===== src/rtl/charge_request_sequencer.sv =====
`timescale 1ns/1ps
// charge_request_sequencer: turns keypad entries into one validated charge request and reports the outcome.
// Latency: done/DOWNSTREAM error STROBE_CYCLES+RESP_WAIT+2 cycles after ENTER; validation error 2 cycles after ENTER.
// Backpressure: none; keys arriving while busy (VALIDATE..REPORT) are dropped, CANCEL included.
// Optional per-product stock shadow and OVERFLOW check: define CHARGE_STOCK_SHADOW_EN.
module charge_request_sequencer #(
  parameter int MAX_CODE      = 4,
  parameter int MAX_STOCK     = 15,
  parameter int STROBE_CYCLES = 4,
  parameter int RESP_WAIT     = 2
) (
  input  logic       clock,
  input  logic       reset,
  input  logic       key_valid,
  input  logic [3:0] key_value,
  input  logic       dp_in,
  output logic [2:0] productCode,
  output logic [3:0] productCount,
  output logic       charge_strobe,
  output logic       busy,
  output logic       done,
  output logic       error,
  output logic [2:0] err_code
);

  typedef enum logic [2:0] {
    S_IDLE,
    S_GET_COUNT,
    S_VALIDATE,
    S_ISSUE,
    S_WAIT,
    S_REPORT
  } state_t;

  localparam logic [2:0] E_NONE       = 3'd0;
  localparam logic [2:0] E_BAD_CODE   = 3'd1;
  localparam logic [2:0] E_BAD_COUNT  = 3'd2;
  localparam logic [2:0] E_DOWNSTREAM = 3'd4;

  localparam logic [3:0] LP_MAX_CODE    = 4'(MAX_CODE);
  localparam logic [7:0] LP_MAX_STOCK8  = 8'(MAX_STOCK);
  localparam logic [7:0] LP_STROBE_LAST = 8'(STROBE_CYCLES - 1);
  localparam logic [7:0] LP_WAIT_LAST   = 8'(RESP_WAIT - 1);

  state_t     r_state;
  logic [3:0] r_code;        // full digit kept so codes 5-9 remain detectable
  logic [7:0] r_cnt_acc;     // decimal count accumulator
  logic [1:0] r_digits;      // count digits seen, saturates at 3
  logic       r_bad_count;   // sticky: third digit or count above the stock ceiling
  logic [7:0] r_timer;
  logic [2:0] r_prod_code;
  logic [3:0] r_prod_count;
  logic       r_strobe;
  logic       r_busy;
  logic       r_done;
  logic       r_error;
  logic [2:0] r_err_code;

  logic       w_is_digit;
  logic       w_is_enter;
  logic       w_is_cancel;
  logic [7:0] w_cnt_next;
  logic       w_cnt_bad;
  logic       w_overflow;

  assign w_is_digit  = key_valid && (key_value <= 4'd9);
  assign w_is_enter  = key_valid && (key_value == 4'hA);
  assign w_is_cancel = key_valid && (key_value == 4'hB);
  assign w_cnt_next  = (r_cnt_acc * 8'd10) + {4'd0, key_value};
  assign w_cnt_bad   = (r_digits == 2'd2) || (w_cnt_next > LP_MAX_STOCK8);

`ifdef CHARGE_STOCK_SHADOW_EN
  localparam logic [2:0] E_OVERFLOW    = 3'd3;
  localparam logic [4:0] LP_MAX_STOCK5 = 5'(MAX_STOCK);

  logic [3:0] r_shadow [MAX_CODE+1];
  logic [3:0] w_shadow_cur;

  // Stock already charged for the product being validated; only meaningful once the code check passed.
  assign w_shadow_cur = r_shadow[r_code[2:0]];
  assign w_overflow   = ({1'b0, w_shadow_cur} + {1'b0, r_cnt_acc[3:0]}) > LP_MAX_STOCK5;
`else
  assign w_overflow   = 1'b0;
`endif

  // Request sequencer: key entry, validation, strobe, response wait and one-cycle report.
  always_ff @(posedge clock or posedge reset) begin
    if (reset) begin
      r_state      <= S_IDLE;
      r_code       <= '0;
      r_cnt_acc    <= '0;
      r_digits     <= '0;
      r_bad_count  <= 1'b0;
      r_timer      <= '0;
      r_prod_code  <= '0;
      r_prod_count <= '0;
      r_strobe     <= 1'b0;
      r_busy       <= 1'b0;
      r_done       <= 1'b0;
      r_error      <= 1'b0;
      r_err_code   <= E_NONE;
`ifdef CHARGE_STOCK_SHADOW_EN
      for (int i = 0; i <= MAX_CODE; i++) begin
        r_shadow[i] <= '0;
      end
`endif
    end else begin
      case (r_state)
        S_IDLE: begin
          if (w_is_digit) begin
            r_code      <= key_value;
            r_cnt_acc   <= '0;
            r_digits    <= '0;
            r_bad_count <= 1'b0;
            r_state     <= S_GET_COUNT;
          end
        end

        S_GET_COUNT: begin
          if (w_is_digit) begin
            r_cnt_acc <= w_cnt_next;
            if (r_digits != 2'd3) begin
              r_digits <= r_digits + 2'd1;
            end
            if (w_cnt_bad) begin
              r_bad_count <= 1'b1;
            end
          end else if (w_is_cancel) begin
            r_code      <= '0;
            r_cnt_acc   <= '0;
            r_digits    <= '0;
            r_bad_count <= 1'b0;
            r_state     <= S_IDLE;
          end else if (w_is_enter) begin
            r_busy  <= 1'b1;
            r_state <= S_VALIDATE;
          end
        end

        S_VALIDATE: begin
          if (r_code > LP_MAX_CODE) begin
            r_error    <= 1'b1;
            r_err_code <= E_BAD_CODE;
            r_state    <= S_REPORT;
          end else if ((r_digits == 2'd0) || (r_cnt_acc == 8'd0) || r_bad_count) begin
            r_error    <= 1'b1;
            r_err_code <= E_BAD_COUNT;
            r_state    <= S_REPORT;
          end else if (w_overflow) begin
            r_error    <= 1'b1;
`ifdef CHARGE_STOCK_SHADOW_EN
            r_err_code <= E_OVERFLOW;
`else
            r_err_code <= E_BAD_COUNT;
`endif
            r_state    <= S_REPORT;
          end else begin
            r_prod_code  <= r_code[2:0];
            r_prod_count <= r_cnt_acc[3:0];
            r_strobe     <= 1'b1;
            r_timer      <= LP_STROBE_LAST;
            r_state      <= S_ISSUE;
          end
        end

        S_ISSUE: begin
          if (r_timer == 8'd0) begin
            r_strobe <= 1'b0;
            r_timer  <= LP_WAIT_LAST;
            r_state  <= S_WAIT;
          end else begin
            r_timer <= r_timer - 8'd1;
          end
        end

        S_WAIT: begin
          if (r_timer == 8'd0) begin
            if (dp_in) begin
              r_error    <= 1'b1;
              r_err_code <= E_DOWNSTREAM;
            end else begin
              r_done     <= 1'b1;
              r_err_code <= E_NONE;
`ifdef CHARGE_STOCK_SHADOW_EN
              r_shadow[r_prod_code] <= r_shadow[r_prod_code] + r_prod_count;
`endif
            end
            r_state <= S_REPORT;
          end else begin
            r_timer <= r_timer - 8'd1;
          end
        end

        S_REPORT: begin
          r_done      <= 1'b0;
          r_error     <= 1'b0;
          r_busy      <= 1'b0;
          r_code      <= '0;
          r_cnt_acc   <= '0;
          r_digits    <= '0;
          r_bad_count <= 1'b0;
          r_state     <= S_IDLE;
        end

        default: begin
          r_state <= S_IDLE;
        end
      endcase
    end
  end

  assign productCode   = r_prod_code;
  assign productCount  = r_prod_count;
  assign charge_strobe = r_strobe;
  assign busy          = r_busy;
  assign done          = r_done;
  assign error         = r_error;
  assign err_code      = r_err_code;

endmodule


===== config.mk =====
export PLATFORM = asap7
export DESIGN_NAME = charge_request_sequencer
export DESIGN_NICKNAME = d
export VERILOG_FILES = /design/src/rtl/charge_request_sequencer.sv
export SDC_FILE = /design/constraint.sdc
export NUM_CORES = 1
export LEC_CHECK = 0
export BUFFER_PORTS_ARGS = -buffer_cell BUFx3_ASAP7_75t_R
export CORE_MARGIN = 1
export CORE_UTILIZATION = 40
export CORNER = TC
export DETAILED_ROUTE_END_ITERATION = 16
export PLACE_DENSITY = 0.65
export RECOVER_POWER = 50
export SLEW_MARGIN = 20
export SYNTH_ARGS = -nofsm -noshare
export SYNTH_HDL_FRONTEND = slang
export SYNTH_SLANG_ARGS = --single-unit

===== constraint.sdc =====
# times in ps, capacitances in fF
create_clock -name clock -period 460 [get_ports clock]
set_input_delay 23 -clock clock [delete_from_list [all_inputs] [get_ports clock]]
set_output_delay 23 -clock clock [all_outputs]
set_load 1 [all_outputs]

Yosys cells after proc, flatten, opt, wreduce, memory -nomap -nowiden. Index checks and enable logic that the tools add are counted.

Logic and storage cells: 130. Bits in latches: 0. Memory bits (read-only): 0. Register bits: 40. RAM bits: 0. Output and inout bits: 14. Memories kept: 0.

Order comparisons: 3. Eq/ne operators: 26. Div/mod/pow operators: 0. Reduce and logical (&&, ||, !) cells: 29. Multipliers: 1. Muxes and demuxes: 53. Shifts and indexed selects: 0. Bitwise logic cells: 2. $add $sub $neg: 3.

Operators with widths (count): 8-bit 2-to-1 mux (7); 8-bit case mux with 3 select lines (2); 3-bit 2-to-1 mux (12); 4-bit AND reduction (7); 2-bit != test (second input constant) (13); 8-bit zero test (2); 1-bit 2-to-1 mux (16); 3-bit != test (second input constant) (5); 3-bit case mux with 5 select lines (1); 4-bit 2-to-1 mux (3); 4-bit case mux with 3 select lines (1); 3-bit AND reduction (4); 3-bit nonzero test (3); 8-bit by 4-bit adder with 8-bit output (1); 4-bit == test (second input constant) (2); 8-bit by 4-bit > comparator with 1-bit output (second input constant) (1); 8-bit by 3-bit multiplier with 7-bit output (second input constant) (1); 2-bit 2-to-1 mux (4); 2-bit nonzero test (4); 8-bit by 1-bit subtractor with 8-bit output (second input constant) (1); 3-bit by 2-bit == test with 1-bit output (second input constant) (2); 3-bit == test (second input constant) (2); 1-bit case mux with 2 select lines (3); 1-bit case mux with 3 select lines (2); other kinds (13) (18).

Longest topological paths before layout. Gate-level depths: netlist (run 1).

Depth in word-level cells: 7. Depth in mapped cells: 10. Gate-level depth less buffers: 9.

Least setup slack after synthesis (run 1). No wires, ideal clock.

Kind: register to register. From: register r_cnt_acc[0]. To: register r_bad_count. Slack: 115.2 ps. Arrival: 335.1 ps. Required time: 450.4 ps. Stages on the path, launching flop included: 11. Buffers on the path: 1. Setup time: 9.6 ps. Path through: DFFASRHQNx1 -> BUFx3 -> INVx1 -> AND2x2 -> FAx1 -> INVx1 -> AND3x1 -> OA221x2 -> XNOR2x2 -> AND5x1 -> AOI221x1.

Word-level cells in the longest chain between the ends: 6.

Ends and longest elaborated chain: from (decl) (line 47) `logic [7:0] r_cnt_acc;`; from (signal assigned) (line 121) `r_cnt_acc <= w_cnt_next;`; 8-bit by 3-bit multiplier with 7-bit output (line 69) `assign w_cnt_next = (r_cnt_acc * 8'd10) + {4'd0, key_value};`; 8-bit by 4-bit adder with 8-bit output (line 69); 8-bit by 4-bit > comparator with 1-bit output (line 70) `assign w_cnt_bad = (r_digits == 2'd2) || (w_cnt_next > LP_MAX_STOCK8);`; 1-bit logical OR (line 70); 3-bit != test (no source line); 4-bit AND reduction (no source line); to (signal assigned) (line 93) `r_bad_count <= 1'b0;`; to (signal assigned) (line 114) `r_bad_count <= 1'b0;`; to (signal assigned) (line 126) `r_bad_count <= 1'b1;`; to (decl) (line 49) `logic r_bad_count;`.

No other way between the ends. A chain may end at the register's enable or synchronous reset.

Final worst setup path (run 1).
From: register r_cnt_acc[1]. To: register r_bad_count.

Same word-level chain as after synthesis.

==> impl_metrics.env, run 1 <==
export IMPL_status="completed"
export IMPL_firstDrtPassIters=4
export IMPL_worstMarginPinSlew_ps=173
export IMPL_wl_m3_um=290
export IMPL_finalHoldViolations=0
export IMPL_clk_pin_slew_ps=35
export IMPL_route_m4_wl_um=56
export IMPL_max_freq_mhz=2660
export IMPL_clockBufferDepth=2
export IMPL_fillers=464
export IMPL_synthesis_instances=253
export IMPL_wl_um=642
export IMPL_endpoint_kind="flip-flop"
export IMPL_rows=34
export IMPL_synthTopCellsByCount="INVx1 (41), DFFASRHQNx1 (40), OA21x2 (15), AND3x1 (13), AO21x1 (13)"
export IMPL_clk_latency_ps=54
export IMPL_fin_area_um2=41.5
export IMPL_fin_nets=322
export IMPL_num_vias=2446
export IMPL_max_stage_delay_ps=92
export IMPL_drcViolationCount=0
export IMPL_multi_input_area_um2=18.1
export IMPL_grt_overflow_total=0
export IMPL_drt_iter0_markers=85
export IMPL_synthTopCellsByArea="DFFASRHQNx1 (42%), INVx1 (4.9%), XNOR2x2 (4.9%)"
export IMPL_dieHeight_um=11.5
export IMPL_slowest_stage="DFFASRHQNx1"
export IMPL_path_cells="INVx1, FAx1, INVx1, AND3x1, OA221x2, XNOR2x2, AND5x1, AOI221x1"
export IMPL_fin_crit_ps=376
export IMPL_m2Wirelength_um=283
export IMPL_synth_area_um2=36.3
export IMPL_ir_drop_v=0.00309
export IMPL_synthArstFlopShare_pct=100
export IMPL_seq_area_frac_synth_pct=41.8
export IMPL_cp_max_fo=7
export IMPL_synth_warnings=1
export IMPL_synthFlopType="DFFASRHQNx1"
export IMPL_hp_class="in -> reg"
export IMPL_start_util_pct=41.8
export IMPL_cp_data_required_time_ps=510
export IMPL_dp_cells=371
export IMPL_dpl_instance_area_um2=40.9
export IMPL_die_x_um=11.5
export IMPL_grt_max_degree=41
export IMPL_globalplace_congestion=0.538
export IMPL_yosysTopAreaCell="DFFASRHQNx1"
export IMPL_rsz0062_at_grt="no"
export IMPL_syn_area_per_cell_um2=0.143
export IMPL_drt_wirelength_per_cell_um=1.69
export IMPL_core_um2=86.8
export IMPL_htree_levels=2
export IMPL_cp_arrival_ps=427
export IMPL_clock_sinks=40
export IMPL_ys_ff_latch=40
export IMPL_powerDensity_nw_per_um2=14100
export IMPL_num_antenna_cells=0
export IMPL_ant_nets=0
export IMPL_cts_buffers_inserted=5
export IMPL_synth_top_cell_area_share_pct=41.8
export IMPL_ios=22
export IMPL_final_core_util_pct=47.8
export IMPL_timing_setup_tns_ps=0
export IMPL_clock_skew_final_ps=5.38
export IMPL_placement_io_buffers=21
export IMPL_grt_use_total_pct=6.10
export IMPL_cpMostUsedCell="INVx1"
export IMPL_synth_most_common_cell="INVx1"
export IMPL_synth_distinct_cells=40
export IMPL_dieArea_um2=133
export IMPL_setup_viol=0
export IMPL_post_route_period_util_pct=81.8
export IMPL_synthToLayoutAreaGrowth_pct=14.5
export IMPL_dp_hpwl_um=490
export IMPL_ff_latch_area_um2=15.2
export IMPL_cts_tree="built"
export IMPL_crit_path_start_kind="flip-flop"
export IMPL_grt_pass1_vias=2204
export IMPL_grt_pass1_wl_um=1070
export IMPL_final_cell_count_no_fill=380
export IMPL_finalMaxSlewViolations=0
export IMPL_timing_worst_setup_path_type="reg -> reg"
export IMPL_cap_violations=0
export IMPL_root_buffer="BUFx2"
export IMPL_p_leak_nw=26.8
export IMPL_maxSlewHeadroom_pct=46.0
export IMPL_drive_above_1_share_pct=28.8
export IMPL_viasPerCell=6.44
final timing paths:
path                               start  slack [ps]  depth (start not counted)       endpoint
setup / recovery            r_cnt_acc[1]          84                          8    r_bad_count
setup reg to reg            r_cnt_acc[1]          84                          8    r_bad_count
hold reg to reg            charge_strobe          56                          1  charge_strobe
max in group asynchronous          reset         402                          3   r_cnt_acc[3]
hold / removal              key_value[1]           4                          3      r_code[1]
min in group asynchronous          reset          21                          3  charge_strobe
what timing repair did:
item / in CTS / in global routing
hold buffers: 2 / 0
endpoints found under the setup margin: 0 / 0
endpoints found under the hold margin: 5 / 0
gates resized for setup: 0 / 0
setup buffers: 0 / 0
critical path: cells and delay by family, from the launching register on:
family / cells / cell delay (ps)
adders and majority gates: 1 / 54
AOI/OAI and AO/OA: 2 / 57
buffers and inverters: 2 / 65
DFF: 1 / 92
and+or+nand+nor: 2 / 72
xor gates and xnor gates: 1 / 32
cell families after synthesis:
logic type      Yosys count  synth area share (%)
compound gates           73                  23.7
xor+xnor                 16                  7.16
fa+ha+maj                 4                  1.85
buf+inv                  54                  8.16
flops                    40                  41.8
other cells               1                 0.121
simple gates             65                  17.2
through the flow:
step | setup WS, ps | hold slack [ps] | power [mW]
floorplan | 115 | 33.1 | 0.493
global placement | 99.5 | 53.1 | 0.533
detailed placement | 89.9 | 52.9 | 0.537
CTS | 86.2 | 1.02 | 0.590
global route | 69.2 | 0.202 | 0.609
finish | 83.9 | 3.80 | 0.585
cells in the final DEF, fill, tap and decap left out, drive strengths merged, types with 11 or more instances in the layout:
master	instances
INV	42
DFFASRHQN	40
TIEHI	40
BUF	32
OA21	15
AO21	15
AND3	13
OR3	13
XNOR2	12
NAND2	11
metal layers:
metal,global-route usage [%],share of wire [%]
M7,0,0
M5,1.45,1.9
M6,0,0
M4,1.97,8.7
M3,11.0,45
M2,15.6,44
layout make-up:
type                       instances  area share [%]
inverter                          42            4.46
tap                               68            4.78
tie                               40            4.21
clock buffer                       7            1.55
timing repair buffer              25            4.88
multi-input combinational        158            43.6
sequential                        40            36.5
power breakdown:
part / leakage [nW] / internal (mW) / switching (mW) / total (mW)
combinational: 19.8 / 0.166 / 0.165 / 0.331
clock: 0.716 / 0.0223 / 0.0328 / 0.0552
sequential: 6.33 / 0.150 / 0.0485 / 0.198
registers in the layout (all words and copies together), names as in the netlist, 2 cells and up:
register / flops
err_code: 3
productCode: 3
productCount: 4
r_cnt_acc: 8
r_code: 4
r_digits: 2
r_state: 3
r_timer: 8
No activity file was read; power rests on OpenSTA's default activity.
==> inputs of run 2 (changes only) <==
--- a/config.mk
+++ b/config.mk
@@ -5,12 +5,13 @@
 export SDC_FILE = /design/constraint.sdc
 export NUM_CORES = 1
 export LEC_CHECK = 0
+export ABC_AREA = 1
 export BUFFER_PORTS_ARGS = -buffer_cell BUFx3_ASAP7_75t_R
 export CORE_MARGIN = 1
 export CORE_UTILIZATION = 40
 export CORNER = TC
 export DETAILED_ROUTE_END_ITERATION = 16
-export PLACE_DENSITY = 0.65
+export PLACE_DENSITY = 0.67
 export RECOVER_POWER = 50
 export SLEW_MARGIN = 20
 export SYNTH_ARGS = -nofsm -noshare
==> constraint.sdc (replaced) <==
# times in ps, capacitances in fF
create_clock -name clock -period 330 [get_ports clock]
set_input_delay 16.5 -clock clock [delete_from_list [all_inputs] [get_ports clock]]
set_output_delay 16.5 -clock clock [all_outputs]
set_load 1 [all_outputs]
==> run 2 against run 1 <==
Against the previous run: area after synthesis is 9.3% higher; clock-buffer cell count decreased by 1; sequential cell count stayed put; worst hold slack gained 2.9 ps; clock skew rose by 1.1 ps; largest power group unchanged.
==> impl_metrics.env, run 2 <==
export IMPL_post_route_period_util_pct=99.2
export IMPL_synthArstFlopShare_pct=100
export IMPL_grt_pass1_vias=2473
export IMPL_crit_end="r_bad_count"
export IMPL_cts_tree="built"
export IMPL_status="completed"
export IMPL_clk_latency_ps=55
export IMPL_rows=36
export IMPL_dieArea_um2=143
export IMPL_drt_wirelength_per_cell_um=1.45
export IMPL_synth_area_um2=39.6
export IMPL_seq_area_frac_synth_pct=38.3
export IMPL_drcViolationCount=0
export IMPL_powerDensity_nw_per_um2=20300
export IMPL_final_cell_mix="INVx1 (54), DFFASRHQNx1 (40), TIEHIx1 (40), BUFx3 (33), NOR2x1 (29)"
export IMPL_m2Wirelength_um=254
export IMPL_route_m4_wl_um=41
export IMPL_reg2regPathDepth=10
export IMPL_num_antenna_cells=0
export IMPL_viasPerCell=5.67
export IMPL_clock_sinks=40
export IMPL_synth_comb_area_leader="simple AND/OR/NAND/NOR gates"
export IMPL_die_x_um=12.0
export IMPL_dieHeight_um=12.0
export IMPL_clockBufferDepth=2
export IMPL_rsz0062_at_grt="yes"
export IMPL_ir_drop_v=0.00504
export IMPL_cp_arrival_ps=364
export IMPL_synth_warnings=1
export IMPL_wl_um=659
export IMPL_ant_nets=0
export IMPL_finalHoldViolations=0
export IMPL_num_vias=2584
export IMPL_cap_violations=0
export IMPL_maxSlewHeadroom_pct=43.4
export IMPL_wl_m3_um=349
export IMPL_globalplace_congestion=0.560
export IMPL_cp_data_required_time_ps=366
export IMPL_cts_buffers_inserted=5
export IMPL_htree_levels=2
export IMPL_ys_ff_latch=40
export IMPL_fin_nets=393
export IMPL_synthesis_instances=295
export IMPL_r2r_slack_ps=3
export IMPL_finalMaxSlewViolations=0
export IMPL_placement_io_buffers=21
export IMPL_fin_crit_ps=327
export IMPL_clock_skew_final_ps=6.45
export IMPL_drive_above_1_share_pct=29.2
export IMPL_cp_max_fo=3
export IMPL_timing_critical_path_from="r_cnt_acc[1]"
export IMPL_synth_compound_area_share_pct=20.0
export IMPL_ios=22
export IMPL_root_buffer="BUFx2"
export IMPL_endpoint_kind="flip-flop"
export IMPL_grt_use_total_pct=6.16
export IMPL_max_freq_mhz=3060
export IMPL_syn_area_per_cell_um2=0.134
export IMPL_yosysTopAreaCell="DFFASRHQNx1"
export IMPL_setup_viol=0
export IMPL_synthFlopType="DFFASRHQNx1"
export IMPL_r2r_end="r_bad_count"
export IMPL_synth_top_cell_area_share_pct=38.3
export IMPL_start_util_pct=41.3
export IMPL_grt_max_degree=41
export IMPL_synth_xor_area_share_pct=6.29
export IMPL_r2r_start="r_cnt_acc[1]"
export IMPL_synthTopCellsByCount="INVx1 (56), DFFASRHQNx1 (40), NOR2x1 (29), NAND2x1 (24), OAI21x1 (21)"
export IMPL_whs_ps=6.73
export IMPL_p_leak_nw=35.2
export IMPL_final_core_util_pct=49.4
export IMPL_synthToLayoutAreaGrowth_pct=19.8
export IMPL_firstDrtPassIters=5
export IMPL_top_layer_used="M5"
export IMPL_synth_simple_gate_area_share_pct=23.6
export IMPL_drt_iter0_markers=43
export IMPL_core_um2=96.1
export IMPL_worstMarginPinSlew_ps=181
export IMPL_synth_most_common_cell="INVx1"
export IMPL_synthAdderAreaFrac_pct=1.69
export IMPL_grt_pass1_wl_um=1130
export IMPL_timing_worst_setup_path_type="reg -> reg"
export IMPL_dp_hpwl_um=519
export IMPL_largestRegisters="r_cnt_acc x8, r_timer x8"
export IMPL_synth_distinct_cells=42
export IMPL_grt_overflow_total=0
export IMPL_hp_class="in -> reg"
export IMPL_clk_pin_slew_ps=42
export IMPL_crit_path_start_kind="flip-flop"
export IMPL_final_common_cell="INVx1"
export IMPL_synthTopCellsByArea="DFFASRHQNx1 (38%), NOR2x1 (6.4%), INVx1 (6.2%)"
run 2: changes by cell type in the layout (fill, tap and decap cells not counted), moves of 10 or more:
cell,change
AO32x1,-10
BUFx3,+19
INVx1,+13
NAND2x1,+13
NOR2x1,+25
OAI21x1,+11
run 2: report_power, final:
part,switching [mW],internal (mW),leakage (nW)
Combinational,0.347,0.273,28.2
Clock,0.0497,0.0286,0.784
Sequential,0.0549,0.210,6.27
Total,0.452,0.511,35.2
run 2: per-stage QoR:
step	instances	setup WS [ps]	setup TNS (ps)	area [µm²]	power [mW]
after global routing	456	-14.8	-22.7	47.5	1.01
after floorplan	334	-9.82	-15.5	41.3	0.783
final	456	2.78	0	47.5	0.963
after detailed placement	437	-7.95	-7.95	45.9	0.889
after global placement	437	-3.78	-3.78	45.9	0.884
after CTS	454	0.769	0	47.4	0.972
run 2: logic make-up (layout without fill, tap and decap cells):
family          after synthesis  in the layout
simple gates                 91             91
buf+inv                      73            123
compound gates               71             71
flops                        40             40
xor+xnor                     15             15
fa+ha+maj                     4              4
other cells                   1             40
run 2: layer usage:
metal,vias to the layer above,GRT usage [%]
M1,1037,-
M2,1435,14.2
M3,93,13.0
M4,19,1.52
M5,0,1.28
M6,0,0
M7,-,0
run 2: repair_timing:
action / CTS / global route
endpoints found under the setup margin: 2 / 3
cloned: 0 / 0
resized for setup: 2 / 1
setup buffers: 2 / 2
hold buffers: 7 / 0
hold endpoints to repair: 38 / 0
pin swaps: 3 / 5
run 2: how the worst min path moves through the flow:
stage                       from      endpoint  slack [ps]  cells after the start
finish              key_value[0]     r_code[0]           7                      4
global route        key_value[0]     r_code[0]           5                      4
CTS                 key_value[0]     r_code[0]           5                      4
detailed placement  key_value[0]  r_cnt_acc[0]          47                      3
global placement    key_value[0]  r_cnt_acc[0]          48                      3
floorplan           key_value[0]  r_cnt_acc[0]          21                      2
run 2: critical path, cell delays in order (launching register included):
cell	delay [ps]
DFFASRHQNx1	76
XNOR2x1	32
NOR2x2	19
FAx1	58
INVx1	36
OAI21x1	19
NAND2x1	18
NOR2x1	14
NAND2x1	13
OAI21x1	12
AOI21x1	13
run 2: area by class of cell:
class	count	area, µm²
Inverter	66	3.11
Clock buffer	6	0.539
Clock inverter	2	0.175
Fill cell	511	48.6
Tap cell	72	2.10
Multi-Input combinational cell	181	20.4
Tie cell	40	1.75
Sequential cell	40	15.2
Timing Repair Buffer	49	4.20
